==> config.mk <==
export PLATFORM = asap7
export DESIGN_NAME = ym_slot_cnt_ring
export DESIGN_NICKNAME = d
export VERILOG_FILES = /design/src/rtl/ym_slot_cnt_ring.sv
export SDC_FILE = /design/constraint.sdc
export NUM_CORES = 1
export LEC_CHECK = 0
export BUFFER_PORTS_ARGS = -buffer_cell BUFx4_ASAP7_75t_R
export CAP_MARGIN = 10
export CORE_MARGIN = 1.5
export CORE_UTILIZATION = 58
export CORNER = BC
export CTS_BUF_LIST = BUFx8_ASAP7_75t_R
export CTS_CLUSTER_DIAMETER = 40
export DETAILED_ROUTE_END_ITERATION = 10
export PLACE_DENSITY_LB_ADDON = 0.25
export SLEW_MARGIN = 10
export SYNTH_ARGS = -nofsm -noshare
export SYNTH_HDL_FRONTEND = slang
export SYNTH_SLANG_ARGS = --single-unit
==> constraint.sdc <==
# times in ps, capacitances in fF
create_clock -name MCLK -period 230 [get_ports MCLK]
set_input_delay 23 -clock MCLK [delete_from_list [all_inputs] [get_ports MCLK]]
set_output_delay 23 -clock MCLK [all_outputs]
set_load 5 [all_outputs]
==> src/rtl/ym_slot_cnt_ring.sv <==
`default_nettype none
// ============================================================================
// Module   : ym_slot_cnt_ring
// Purpose  : Time-multiplexed per-slot counter bank. CHANNELS counters of
//            DATA_WIDTH bits recirculate through a two-phase (c1/c2)
//            master/slave ring. The head slot is cleared, loaded or stepped
//            each slot period, in wrap or saturate mode. Also produces the
//            index of the slot at the head and a sync strobe for slot 0.
// Options  : YM_SLOT_CNT_DBG_EN - when defined, dbg_val snapshots cur_val on
//            the c2 edge of the slot selected by dbg_sel. When undefined,
//            dbg_val is tied to zero and no storage is built.
// Revision : 1.0 - initial release
// ============================================================================
module ym_slot_cnt_ring #(
  parameter  int CHANNELS   = 24,
  parameter  int DATA_WIDTH = 10,
  parameter  int STEP_WIDTH = 4,
  parameter  int SATURATE   = 0,
  localparam int SLOT_W     = $clog2(CHANNELS)
) (
  input  logic                  MCLK,
  input  logic                  reset_n,
  input  logic                  c1,
  input  logic                  c2,
  input  logic                  clr,
  input  logic                  load,
  input  logic [DATA_WIDTH-1:0] load_val,
  input  logic [STEP_WIDTH-1:0] step,
  output logic [DATA_WIDTH-1:0] cur_val,
  output logic [DATA_WIDTH-1:0] next_val,
  output logic                  c_out,
  output logic [SLOT_W-1:0]     slot,
  output logic                  sync,
  input  logic [SLOT_W-1:0]     dbg_sel,
  output logic [DATA_WIDTH-1:0] dbg_val
);

  localparam logic [SLOT_W-1:0] c_last_slot = SLOT_W'(CHANNELS - 1);

  logic [DATA_WIDTH-1:0] r_master [CHANNELS];
  logic [DATA_WIDTH-1:0] r_slave  [CHANNELS];
  logic [SLOT_W-1:0]     r_slot;

  logic [DATA_WIDTH-1:0] w_base;
  logic [DATA_WIDTH:0]   w_sum;
  logic [DATA_WIDTH-1:0] w_add;

  // The last slave is transparent while c2 is high, so the head value seen by
  // the adder already reflects the transfer happening on this edge.
  assign cur_val = c2 ? r_master[CHANNELS-1] : r_slave[CHANNELS-1];

  // Load replaces the recirculated value as the add operand; step is
  // zero-extended and the extra MSB captures the carry.
  assign w_base = load ? load_val : cur_val;
  assign w_sum  = {1'b0, w_base} + (DATA_WIDTH + 1)'(step);

  generate
    if (SATURATE != 0) begin : g_sat
      assign w_add = w_sum[DATA_WIDTH] ? {DATA_WIDTH{1'b1}} : w_sum[DATA_WIDTH-1:0];
    end else begin : g_wrap
      assign w_add = w_sum[DATA_WIDTH-1:0];
    end
  endgenerate

  // Clear overrides both load and add, and suppresses the carry.
  assign next_val = clr ? '0   : w_add;
  assign c_out    = clr ? 1'b0 : w_sum[DATA_WIDTH];

  assign slot = r_slot;
  assign sync = (r_slot == '0);

  // Ring stages: c1 captures into masters (head gets the write-back value),
  // c2 moves every master into its slave. Both phases read pre-edge values,
  // so a value never crosses two stages on one edge.
  always_ff @(posedge MCLK or negedge reset_n) begin
    if (!reset_n) begin
      for (int i = 0; i < CHANNELS; i++) begin
        r_master[i] <= '0;
        r_slave[i]  <= '0;
      end
    end else begin
      if (c1) begin
        r_master[0] <= next_val;
        for (int i = 1; i < CHANNELS; i++) begin
          r_master[i] <= r_slave[i-1];
        end
      end
      if (c2) begin
        for (int i = 0; i < CHANNELS; i++) begin
          r_slave[i] <= r_master[i];
        end
      end
    end
  end

  // Slot index advances with each c2 transfer and wraps after the last slot.
  always_ff @(posedge MCLK or negedge reset_n) begin
    if (!reset_n) begin
      r_slot <= '0;
    end else if (c2) begin
      r_slot <= (r_slot == c_last_slot) ? '0 : r_slot + 1'b1;
    end
  end

`ifdef YM_SLOT_CNT_DBG_EN
  logic [DATA_WIDTH-1:0] r_dbg;

  // Snapshot the head value on the c2 edge of the selected slot; a select
  // beyond the last slot can never equal r_slot and so never captures.
  always_ff @(posedge MCLK or negedge reset_n) begin
    if (!reset_n) begin
      r_dbg <= '0;
    end else if (c2 && (r_slot == dbg_sel)) begin
      r_dbg <= cur_val;
    end
  end

  assign dbg_val = r_dbg;
`else
  logic w_unused_dbg;

  assign w_unused_dbg = ^dbg_sel;
  assign dbg_val      = '0;
`endif

endmodule
`default_nettype wire
* Word level (Yosys, flattened, before mapping) *
Cells that the tools add are included.

operators by class
  reductions and logical operators = 1
  add/subtract/negate cells = 2
  eq/ne operators = 1
  mux-type cells = 5

operator list
  kind                   number
  $mux W10               3
  $add A10 B4 Y11        1
  $add A5 B1 Y5 const B  1
  $eq A5 B5 Y1 const B   1
  $logic_not A5 Y1       1
  $mux W5                1
  $mux W1                1

word-level totals
  input port bits = 25
  flip-flop bits (word level) = 485
  output and inout port bits = 37
  logic and storage cells = 58

* Longest topological paths before layout *
Gate-level depths: netlist of the first run.

  depth after elaboration = 4
  mapped depth = 11

* Worst setup path after synthesis of the first run *
Ideal clock, no wire load.

  path type = flip-flop to output port
  from = register r_master[0] (netlist name)
  to = output port next_val[5]
  arrival = 235.4 ps
  path slack = -28.4 ps
  stages on the path, launching flop included = 11
  data required time = 207.0 ps
  cell sequence = DFFASRHQNx1 NAND2x1 OA211x2 OA21x2 INVx1 FAx1 AO221x1 AO21x2 AND3x1 XNOR2x2 NOR2x1

between the ends
  cells in the longest elaborated chain, start to end = 4

ends and longest elaborated chain
  element                           RTL line  RTL
  start: declaration                40        logic [DATA_WIDTH-1:0] r_master [CHANNELS];
  start signal: indexed assignment  85        r_master[i] <= r_slave[i-1];
  $mux W10                          50        assign cur_val = c2 ? r_master[CHANNELS-1] : r_slave[CHANNELS-1];
  $mux W10                          54        assign w_base = load ? load_val : cur_val;
  $add A10 B4 Y11                   55        assign w_sum = {1'b0, w_base} + (DATA_WIDTH + 1)'(step);
  $mux W10                          66        assign next_val = clr ? '0 : w_add;
  end: declaration                  30        output logic [DATA_WIDTH-1:0] next_val,

Every way passes these cells.

* Worst setup path in the final report of the first run *
Same ends and word-level chain as after synthesis.

==> flow_summary.json, run 1 <==
{
  "cts_tree": "done",
  "maxCapViolCount": 0,
  "crit_family": "compound AO/OA/AOI/OAI gates",
  "rr_startpoint": "r_master[0]",
  "period_needed_ps": 336.4,
  "remaining_drc_errors": 0,
  "cp_slowest_cell": "DFFASRHQNx1",
  "cp_num_buf_inv": 2,
  "worstPathRequired_ps": 207,
  "crit_fanout": 6,
  "numCtsBuffers": 52,
  "dr.pass1.iters": 3,
  "relSlewSlack_pct": 29.72,
  "crit_path_start_kind": "flip-flop",
  "multi_input_area_um2": 99.29,
  "portBuffers": 46,
  "critPathCaptureType": "output port",
  "coreArea_um2": 516.8,
  "slew_viol_final": 0,
  "dieArea_um2": 667.0,
  "synth_seq_area_share_pct": 60.83,
  "grt_pass1_wl_um": 7846,
  "power_leakage_uw": 0.1756,
  "utilization_pct": 67.33,
  "holdPathEnd": "r_slave[3]",
  "postPlaceCellArea_um2": 333.3,
  "nets": 2465,
  "pwr_density_cell_mw_per_mm2": 23300,
  "grt_max_degree": 75,
  "r2r-end": "r_master[234]",
  "fin_cells": 2641,
  "r2r_slack_ps": -40,
  "placed_cells_incl_taps": 2541,
  "hold_viol": 0,
  "seq_area_um2": 183.9,
  "clockBufferDepth": 3,
  "vias_per_cell": 6.563,
  "fmax_ghz": 2.972,
  "failed_checks": "setup timing",
  "final_area_um2": 348.0,
  "die_w_um": 25.83,
  "gr-total-overflow": 0,
  "wl_per_cell_um": 1.729,
  "ys_types": 31,
  "worstHoldPathCells": 4,
  "hp-start": "c2",
  "syn_area_um2": 302.2,
  "gp_congestion": 0.5561,
  "num-fill-cells": 2474,
  "ir_drop_mv": 7.410,
  "dp_hpwl_um": 2832,
  "ys_warn_count": 1,
  "period_share_pct": 146.3,
  "synth-seq-cells": 485,
  "tightest_slew_ps": 224.9,
  "cts_root_buffer": "BUFx8",
  "finalSetupViolCount": 18,
  "clk-insertion-delay-late_ps": 67,
  "cp_cell_sequence": "NAND2x1 > OA211x2 > OA21x2 > INVx2 > FAx1 > AO221x1 > AO21x2 > AND3x1 > XNOR2x2 > NOR2x2 > BUFx6f",
  "ctsHtreeMaxLevel": 2,
  "grt_pass1_vias": 16445,
  "worst_ep_arrival_time_ps": 313,
  "cts_sinks": 485,
  "vias": 17333,
  "critPathMaxStageDelay_ps": 45,
  "fin_skew_ps": 4.148,
  "crit_type": "flip-flop to output port",
  "areaGrowthSynthToFinish_pct": 15.14,
  "rsz0062_at_grt": "yes",
  "routed_wl_um": 4567,
  "finalHoldWorstSlack_ps": 6.044,
  "postLayoutSetupSlackWorst_ps": -106.4,
  "synth_area_per_cell_um2": 0.1608,
  "clk_pin_slew_worst_paths_ps": 12,
  "ios": 62,
  "diodes": 0,
  "drtIter0Drc": 488,
  "syn_inst": 1880,
  "antenna_left": 0,
  "grt_use_total_pct": 8.367,
  "drive_above_1_share_pct": 28.75,
  "rr_worst_depth": 12,
  "die_height_um": 25.83,
  "start_util_pct": 58.48,
  "holdCritPathClass": "input pin to flip-flop",
  "rows": 84,
  "status": "complete, but fails checks"
}
## repair_timing
item                                   in CTS  in global routing
gates resized for setup                    16                 11
cloned                                      0                  0
setup endpoints to repair                  18                 18
hold buffers                               10                  0
setup buffers                               2                  2
endpoints found under the hold margin     150                  0
pin swaps                                  11                 13
## layout by cell type (no fill, tap or decap), types with 2 or more instances in the layout
cell type	synthesis	layout
AND2x2	27	26
AND2x4	2	3
AND3x1	3	2
AND3x4	0	2
AND4x1	2	2
AO21x1	15	15
AO21x2	2	2
AOI21x1	16	16
BUFx10	0	2
BUFx2	116	10
BUFx24	0	3
BUFx3	1	56
BUFx4	0	33
BUFx6f	1	25
BUFx8	0	68
DFFASRHQNx1	485	485
INVx1	247	260
INVx2	1	5
INVx3	0	2
MAJx2	2	2
NAND2x1	456	456
NOR2x1	14	11
NOR2x2	0	3
OA211x2	3	3
OA21x2	455	455
OAI21x1	3	3
OAI22x1	7	7
OR3x1	3	3
TIEHIx1	1	485
TIELOx1	1	10
XNOR2x1	4	4
XNOR2x2	5	5
## per-layer routing
| layer | global-route usage [%] | routed length (µm) |
|---|---|---|
| M7 | 0 | 0 |
| M6 | 0 | 0 |
| M5 | 1.510 | 94 |
| M4 | 2.452 | 416 |
| M3 | 16.52 | 2249 |
| M2 | 20.87 | 1806 |
## kinds of logic after synthesis
kind of cell | share of synthesized area [%]
AO/OA/AOI/OAI | 17.10
XOR/XNOR | 0.4969
adder cells (fa/ha/maj) | 0.1544
buffers and inverters | 6.469
flip-flops | 60.83
other | 0.02894
AND/OR/NAND/NOR | 14.92
## Yosys cell counts, drive strengths merged
library cell,count,area share [%]
NAND2,456,13
OA211,3,0.12
FA,1,0.068
OAI21,3,0.12
OAI22,7,0.34
OA21,455,15
AOI21,16,0.62
MAJ,2,0.087
OR4,1,0.034
AND4,3,0.11
TIELO,1,0.014
AND3,5,0.15
NOR2,14,0.41
OR3,3,0.087
DFFASRHQN,485,61
INV,248,3.6
BUF,118,2.9
TIEHI,1,0.014
OR2,2,0.058
AO21,17,0.50
AND2,29,0.88
AO221,1,0.048
XNOR2,9,0.50
## metrics by stage
step | total power (µW) | TNS [ps] | worst slack, ps
after floorplan | 5397 | -182.8 | -23.51
after global placement | 5688 | -402.2 | -39.63
after detailed placement | 5713 | -443.1 | -42.90
after CTS | 8128 | -1153 | -113.8
after global routing | 8342 | -1281 | -119.1
final | 8109 | -1096 | -106.4
## worst max path at each step
stage | startpoint | endpoint | slack, ps | cells past startpoint
after floorplan | r_master[1] | next_val[6] | -24 | 10
after CTS | r_master[0] | next_val[9] | -114 | 11
after detailed placement | c2 | next_val[5] | -43 | 12
final | r_master[0] | next_val[5] | -106 | 11
after global placement | c2 | next_val[5] | -40 | 12
after global routing | r_master[1] | next_val[9] | -119 | 11
## where the power goes
part,internal (µW),leakage [µW],switching (µW)
registers,3660,0.0613,337
logic,866,0.103,825
clock network,1350,0.0108,1070
## area by class of cell
class	count	share of cell area, %
multi-input cells	1027	28.53
inverters	248	3.146
well taps	168	1.408
tie cells	495	6.222
clock buffers	68	3.419
flip-flops and latches	485	52.83
clock inverters	20	0.2807
repair buffers	130	4.160
## worst reg2reg max path, stage by stage, from the launching register on
cell         delay, ps
DFFASRHQNx1         45
NAND2x1              9
OA211x2             28
OA21x2              20
INVx2                9
FAx1                16
AO221x1             26
AO21x2              25
AND3x1              19
OR2x2               22
BUFx3               15
BUFx3               12
OAI22x1             10
## sequential cells by signal, summed over array words and instances, names as in the netlist
signal and flops:
r_master 240, r_slave 240, slot 5
No activity file was read; power rests on OpenSTA's default activity.
==> run 2, diff against run 1 <==
Settings changed: CORE_ASPECT_RATIO set to 0.8, PLACE_DENSITY set to 0.83, PLACE_DENSITY_LB_ADDON 0.25 to unset.
==> run 2 against run 1 <==
Against the previous run:
- cell area grew 0.23%
- sequential power is essentially flat
- power up 1.1%
- clock skew is 1.8 ps higher
- register-to-register slack better by 7 ps
- utilization increased by 0.24 points
- the flow still finishes with violations (setup timing)
- routed wire length increased by 0.70%
- critical endpoint is now next_val[8]
- worst hold slack worse by 1.6 ps
- critical path type unchanged
- die area grew 0.13%
==> flow_summary.json, run 2 (same netlist as run 1, synthesis figures left out) <==
{
  "fin_cells": 2669,
  "grt_pass1_vias": 16253,
  "slew_viol_final": 0,
  "drtIter0Drc": 493,
  "rr_worst_depth": 11,
  "postLayoutSetupSlackWorst_ps": -107.2,
  "holdPathEnd": "r_master[109]",
  "dp_hpwl_um": 2843,
  "vias": 17397,
  "areaGrowthSynthToFinish_pct": 15.40,
  "crit_path_start_kind": "flip-flop",
  "remaining_drc_errors": 0,
  "dr.pass1.iters": 4,
  "clk_pin_slew_worst_paths_ps": 12,
  "diodes": 0,
  "r2r_slack_ps": -33,
  "finalSetupViolCount": 18,
  "critPathCaptureType": "output port",
  "ctsHtreeMaxLevel": 2,
  "period_needed_ps": 337.2,
  "numCtsBuffers": 53,
  "coreArea_um2": 516.1,
  "hp-start": "c1",
  "start_util_pct": 58.56,
  "cts_root_buffer": "BUFx8",
  "gr-total-overflow": 0,
  "worstPathRequired_ps": 207,
  "placed_cells_incl_taps": 2555,
  "clk-insertion-delay-late_ps": 68,
  "hold_viol": 0,
  "portBuffers": 46,
  "ir_drop_mv": 6.296,
  "wl_per_cell_um": 1.723,
  "fin_skew_ps": 5.964,
  "holdCritPathClass": "input pin to flip-flop",
  "fmax_ghz": 2.966,
  "die_height_um": 23.42,
  "worst_ep_arrival_time_ps": 314,
  "die_w_um": 28.52,
  "power_leakage_uw": 0.1753,
  "cts_tree": "done",
  "antenna_left": 0,
  "grt_use_total_pct": 8.384,
  "status": "complete, but fails checks",
  "r2r-end": "r_master[235]",
  "tightest_slew_ps": 210.6,
  "grt_pass1_wl_um": 7867,
  "nets": 2463,
  "crit_type": "flip-flop to output port",
  "layout_common_cells": "DFFASRHQNx1 (485), TIEHIx1 (485), NAND2x1 (456), OA21x2 (455), INVx1 (262)",
  "dieArea_um2": 667.9,
  "clockBufferDepth": 3,
  "grt_max_degree": 80,
  "vias_per_cell": 6.518,
  "failed_checks": "setup timing",
  "fin_tns_setup_ps": -1071,
  "relSlewSlack_pct": 34.17,
  "rsz0062_at_grt": "yes",
  "rr_startpoint": "r_master[0]",
  "pwr_density_cell_mw_per_mm2": 23500,
  "worstHoldPathCells": 4,
  "maxCapViolCount": 0,
  "ios": 62,
  "gp_congestion": 0.5446,
  "crit_fanout": 6,
  "period_share_pct": 146.6,
  "routed_wl_um": 4599,
  "drive_above_1_share_pct": 28.94,
  "cts_sinks": 485,
  "rows": 75
}
run 2: worst max-delay path, cell delays in order, from the launching register on:
cell and delay (ps):
DFFASRHQNx1 45, NAND2x1 13, OA211x2 22, OA21x2 19, INVx2 8, FAx1 19, AO221x1 21, AO21x2 22
AND3x2 26, XNOR2x1 20, NOR2x1 9, BUFx4 23
run 2: layout make-up:
type | count | area, µm²
tap | 188 | 5.482
inverter | 248 | 10.95
timing repair buffer | 127 | 13.81
multi-input combinational | 1027 | 99.11
sequential | 485 | 183.9
fill | 2392 | 167.3
tie | 495 | 21.65
clock buffer | 69 | 12.07
clock inverter | 30 | 1.852
run 2: worst max path at each step:
stage	to	cells past startpoint	start	slack, ps
global placement	next_val[4]	13	c2	-42
finish	next_val[8]	11	r_master[0]	-107
global route	next_val[8]	11	r_master[0]	-121
CTS	next_val[8]	11	r_master[0]	-111
floorplan	next_val[6]	10	r_master[1]	-24
detailed placement	next_val[5]	12	c2	-44
run 2: repair_timing:
| action | in CTS | in global routing |
|---|---|---|
| endpoints found under the setup margin | 18 | 18 |
| pin swaps | 12 | 13 |
| setup buffers | 5 | 4 |
| hold buffers | 8 | 1 |
| gates cloned | 0 | 0 |
| gates resized for setup | 16 | 8 |
| endpoints found under the hold margin | 362 | 1 |
run 2: where the power goes:
part	switching [µW]	total [µW]	internal [µW]	leakage, µW
Sequential	339	4000	3660	0.0613
Combinational	833	1700	862	0.103
Clock	1120	2500	1380	0.0114
Total	2290	8200	5910	0.175
run 2: routing by layer:
| layer | share of wire, % | wire length (µm) | global-route usage [%] | vias up |
|---|---|---|---|---|
| M1 | - | - | - | 6457 |
| M2 | 39 | 1774 | 21.36 | 9893 |
| M3 | 48 | 2209 | 15.99 | 927 |
| M4 | 11 | 509 | 2.542 | 120 |
| M5 | 2.3 | 106 | 1.737 | 0 |
| M6 | 0 | 0 | 0 | 0 |
| M7 | 0 | 0 | 0 | - |
run 2: stage by stage:
step	cell area [µm²]	total power (µW)	util, %	hold slack [ps]	worst slack (ps)
CTS	348.3	8217	67.48	1.433	-111.0
detailed placement	333.1	5714	64.53	29.19	-43.60
floorplan	324.1	5397	-	6.097	-23.51
global route	348.8	8434	67.58	2.078	-120.9
finish	348.8	8198	67.58	4.451	-107.2
global placement	333.1	5689	64.53	29.23	-41.93
==> run 3, diff against run 2 <==
Settings changed: ABC_AREA set to 1.
==> run 3 against run 2 <==
Against the previous run:
- largest power group unchanged
- first-iteration DRC count grew 18%
- highest routed layer unchanged
- setup slack worse by 10 ps
- flip-flop and latch count unchanged
- sequential power is 9.0% lower
- die area is 0.20% lower
- clock skew shrank 0.25 ps
- the flow finishes with violations (slew limit, setup timing)
==> flow_summary.json, run 3 <==
{
  "status": "complete, but fails checks",
  "failed_checks": "slew limit, setup timing",
  "crit_path_start_kind": "flip-flop",
  "drive_above_1_share_pct": 19.28,
  "synth_area_per_cell_um2": 0.1574,
  "relSlewSlack_pct": -11.19,
  "vias": 17539,
  "fin_skew_ps": 5.715,
  "hold_viol": 0,
  "synth-seq-cells": 485,
  "crit_fanout": 4,
  "critPathCaptureType": "output port",
  "power_leakage_uw": 0.1473,
  "ys_async_sr_fraction_pct": 100.0,
  "period_share_pct": 151.1,
  "synthTopCellsByCount": "DFFASRHQNx1 (485), INVx1 (262), NOR2x1 (253)",
  "postPlaceCellArea_um2": 331.5,
  "grt_use_m4_pct": 2.422,
  "antenna_left": 0,
  "ios": 62,
  "period_needed_ps": 347.5,
  "remaining_drc_errors": 0,
  "clk-insertion-delay-late_ps": 68,
  "pwr_density_cell_mw_per_mm2": 21540,
  "clockBufferDepth": 3,
  "dp_hpwl_um": 2820,
  "tightest_slew_ps": 355.8,
  "layout_common_cells": "DFFASRHQNx1 (485), TIEHIx1 (485), INVx1 (275), NOR2x1 (252), AO21x1 (245)",
  "ys_types": 30,
  "slew_viol_final": 42,
  "synthAdderAreaFrac_pct": 0.06769,
  "postLayoutSetupSlackWorst_ps": -117.5,
  "ys_top_cells_by_area": "DFFASRHQNx1 (61%), OA21x2 (7.5%), NOR2x1 (7.3%)",
  "dieArea_um2": 666.6,
  "final_area_um2": 347.2,
  "syn_area_um2": 301.6,
  "rows": 75,
  "ctsHtreeMaxLevel": 2,
  "gr-total-overflow": 0,
  "grt_pass1_wl_um": 7826,
  "cts_tree": "done",
  "synth-xor-area-share_pct": 0.1595,
  "worstPathRequired_ps": 207,
  "grt-busiest-layer": "M2",
  "worst_ep_arrival_time_ps": 325,
  "use_m3_pct": 16.19,
  "power_uw": 7479,
  "synth_top_area_cell": "DFFASRHQNx1",
  "maxCapViolCount": 0,
  "finalSetupViolCount": 17,
  "synth.most_common_cell": "DFFASRHQNx1",
  "coreArea_um2": 515.0,
  "grtUsagem2_pct": 21.31,
  "grt_use_total_pct": 8.377,
  "portBuffers": 46,
  "drtIter0Drc": 581,
  "numCtsBuffers": 51,
  "die_height_um": 23.39,
  "grt_max_degree": 134,
  "areaGrowthSynthToFinish_pct": 15.11,
  "synth_compound_area_share_pct": 16.18,
  "syn_inst": 1916,
  "synthSimpleGateAreaFrac_pct": 15.66,
  "ys.flop_type": "DFFASRHQNx1",
  "crit_type": "flip-flop to output port",
  "synth_seq_area_share_pct": 60.96,
  "fmax_ghz": 2.878,
  "gp_congestion": 0.5514,
  "nets": 2507,
  "synth_comb_area_leader": "compound AO/OA/AOI/OAI gates",
  "die_w_um": 28.49,
  "wl_per_cell_um": 1.705,
  "clk_pin_slew_worst_paths_ps": 13,
  "holdCritPathClass": "input pin to asynchronous set/reset pin",
  "cts_sinks": 485,
  "ys_warn_count": 1,
  "cts_root_buffer": "BUFx8",
  "routed_wl_um": 4601,
  "vias_per_cell": 6.501,
  "start_util_pct": 58.55,
  "dr.pass1.iters": 4,
  "rsz0062_at_grt": "yes",
  "ir_drop_mv": 7.099,
  "grt_pass1_vias": 16503,
  "diodes": 0,
  "yosys.area.top_type_share_pct": 60.96
}
==> run 3: power breakdown <==
part	switching [µW]	internal (µW)	leakage, µW
combinational	822	760	0.0801
sequential	314	3330	0.0576
clock	1060	1200	0.00964
total	2190	5280	0.147
==> run 3: worst max-delay path: stages, from the launching register on <==
cell         delay (ps)
DFFASRHQNx1          47
NOR2x2                8
AO21x2               20
AOI21x1              12
NOR2x1               11
INVx2                 9
FAx1                 20
NAND3x1              22
OAI21x1              17
NAND3x2              22
BUFx6f               17
OAI21x1               9
NAND3x1              15
INVx2                 8
BUFx6f               15
==> run 3: final cells by class <==
cell class / count / area, µm²
Inverter: 268 / 11.97
Clock buffer: 60 / 10.50
Multi-Input combinational cell: 1041 / 97.32
Timing Repair Buffer: 139 / 15.28
Clock inverter: 22 / 1.094
Tie cell: 495 / 21.65
Tap cell: 188 / 5.482
Fill cell: 2422 / 167.9
Sequential cell: 485 / 183.9
==> run 3: stage by stage <==
stage | std cells | TNS (ps) | setup slack [ps] | hold slack (ps) | utilization [%]
final | 2698 | -1210 | -117.5 | 5.418 | 67.40
after floorplan | 2409 | -400.5 | -50.28 | 6.097 | -
after detailed placement | 2587 | -477.1 | -58.07 | 29.07 | 64.37
after CTS | 2691 | -1137 | -117.2 | 1.161 | 67.05
after global routing | 2698 | -1362 | -131.0 | 2.415 | 67.40
after global placement | 2587 | -393.2 | -50.84 | 28.13 | 64.37
==> run 3: final timing paths <==
path	start	depth (start not counted)	slack (ps)	end
max in group asynchronous	reset_n	4	153	r_master[198]
max	r_slave[0]	14	-118	next_val[8]
min reg2reg	r_slave[5]	1	39	r_slave[5]
min in group MCLK	c2	3	7	r_slave[233]
max reg2reg	r_slave[0]	15	-54	r_master[238]
min	reset_n	4	5	r_master[53]
==> run 3: cells by family after synthesis <==
kind of cell / count (synthesis)
AOI/OAI and AO/OA: 508
xor gates and xnor gates: 3
adders and majority gates: 1
buffers and inverters: 388
DFF: 485
other: 2
and+or+nand+nor: 529
==> run 3: layer usage <==
layer	wire, µm	vias up
M4	479	94
M1	-	6538
M6	0	0
M5	95	0
M3	2292	941
M2	1733	9966
M7	0	-
==> run 3: repair_timing <==
item,CTS,global route
pin swaps,21,10
hold buffers,13,1
cloned,0,0
hold endpoints to repair,136,1
setup endpoints to repair,17,17
setup buffers,9,4
gates resized for setup,23,14
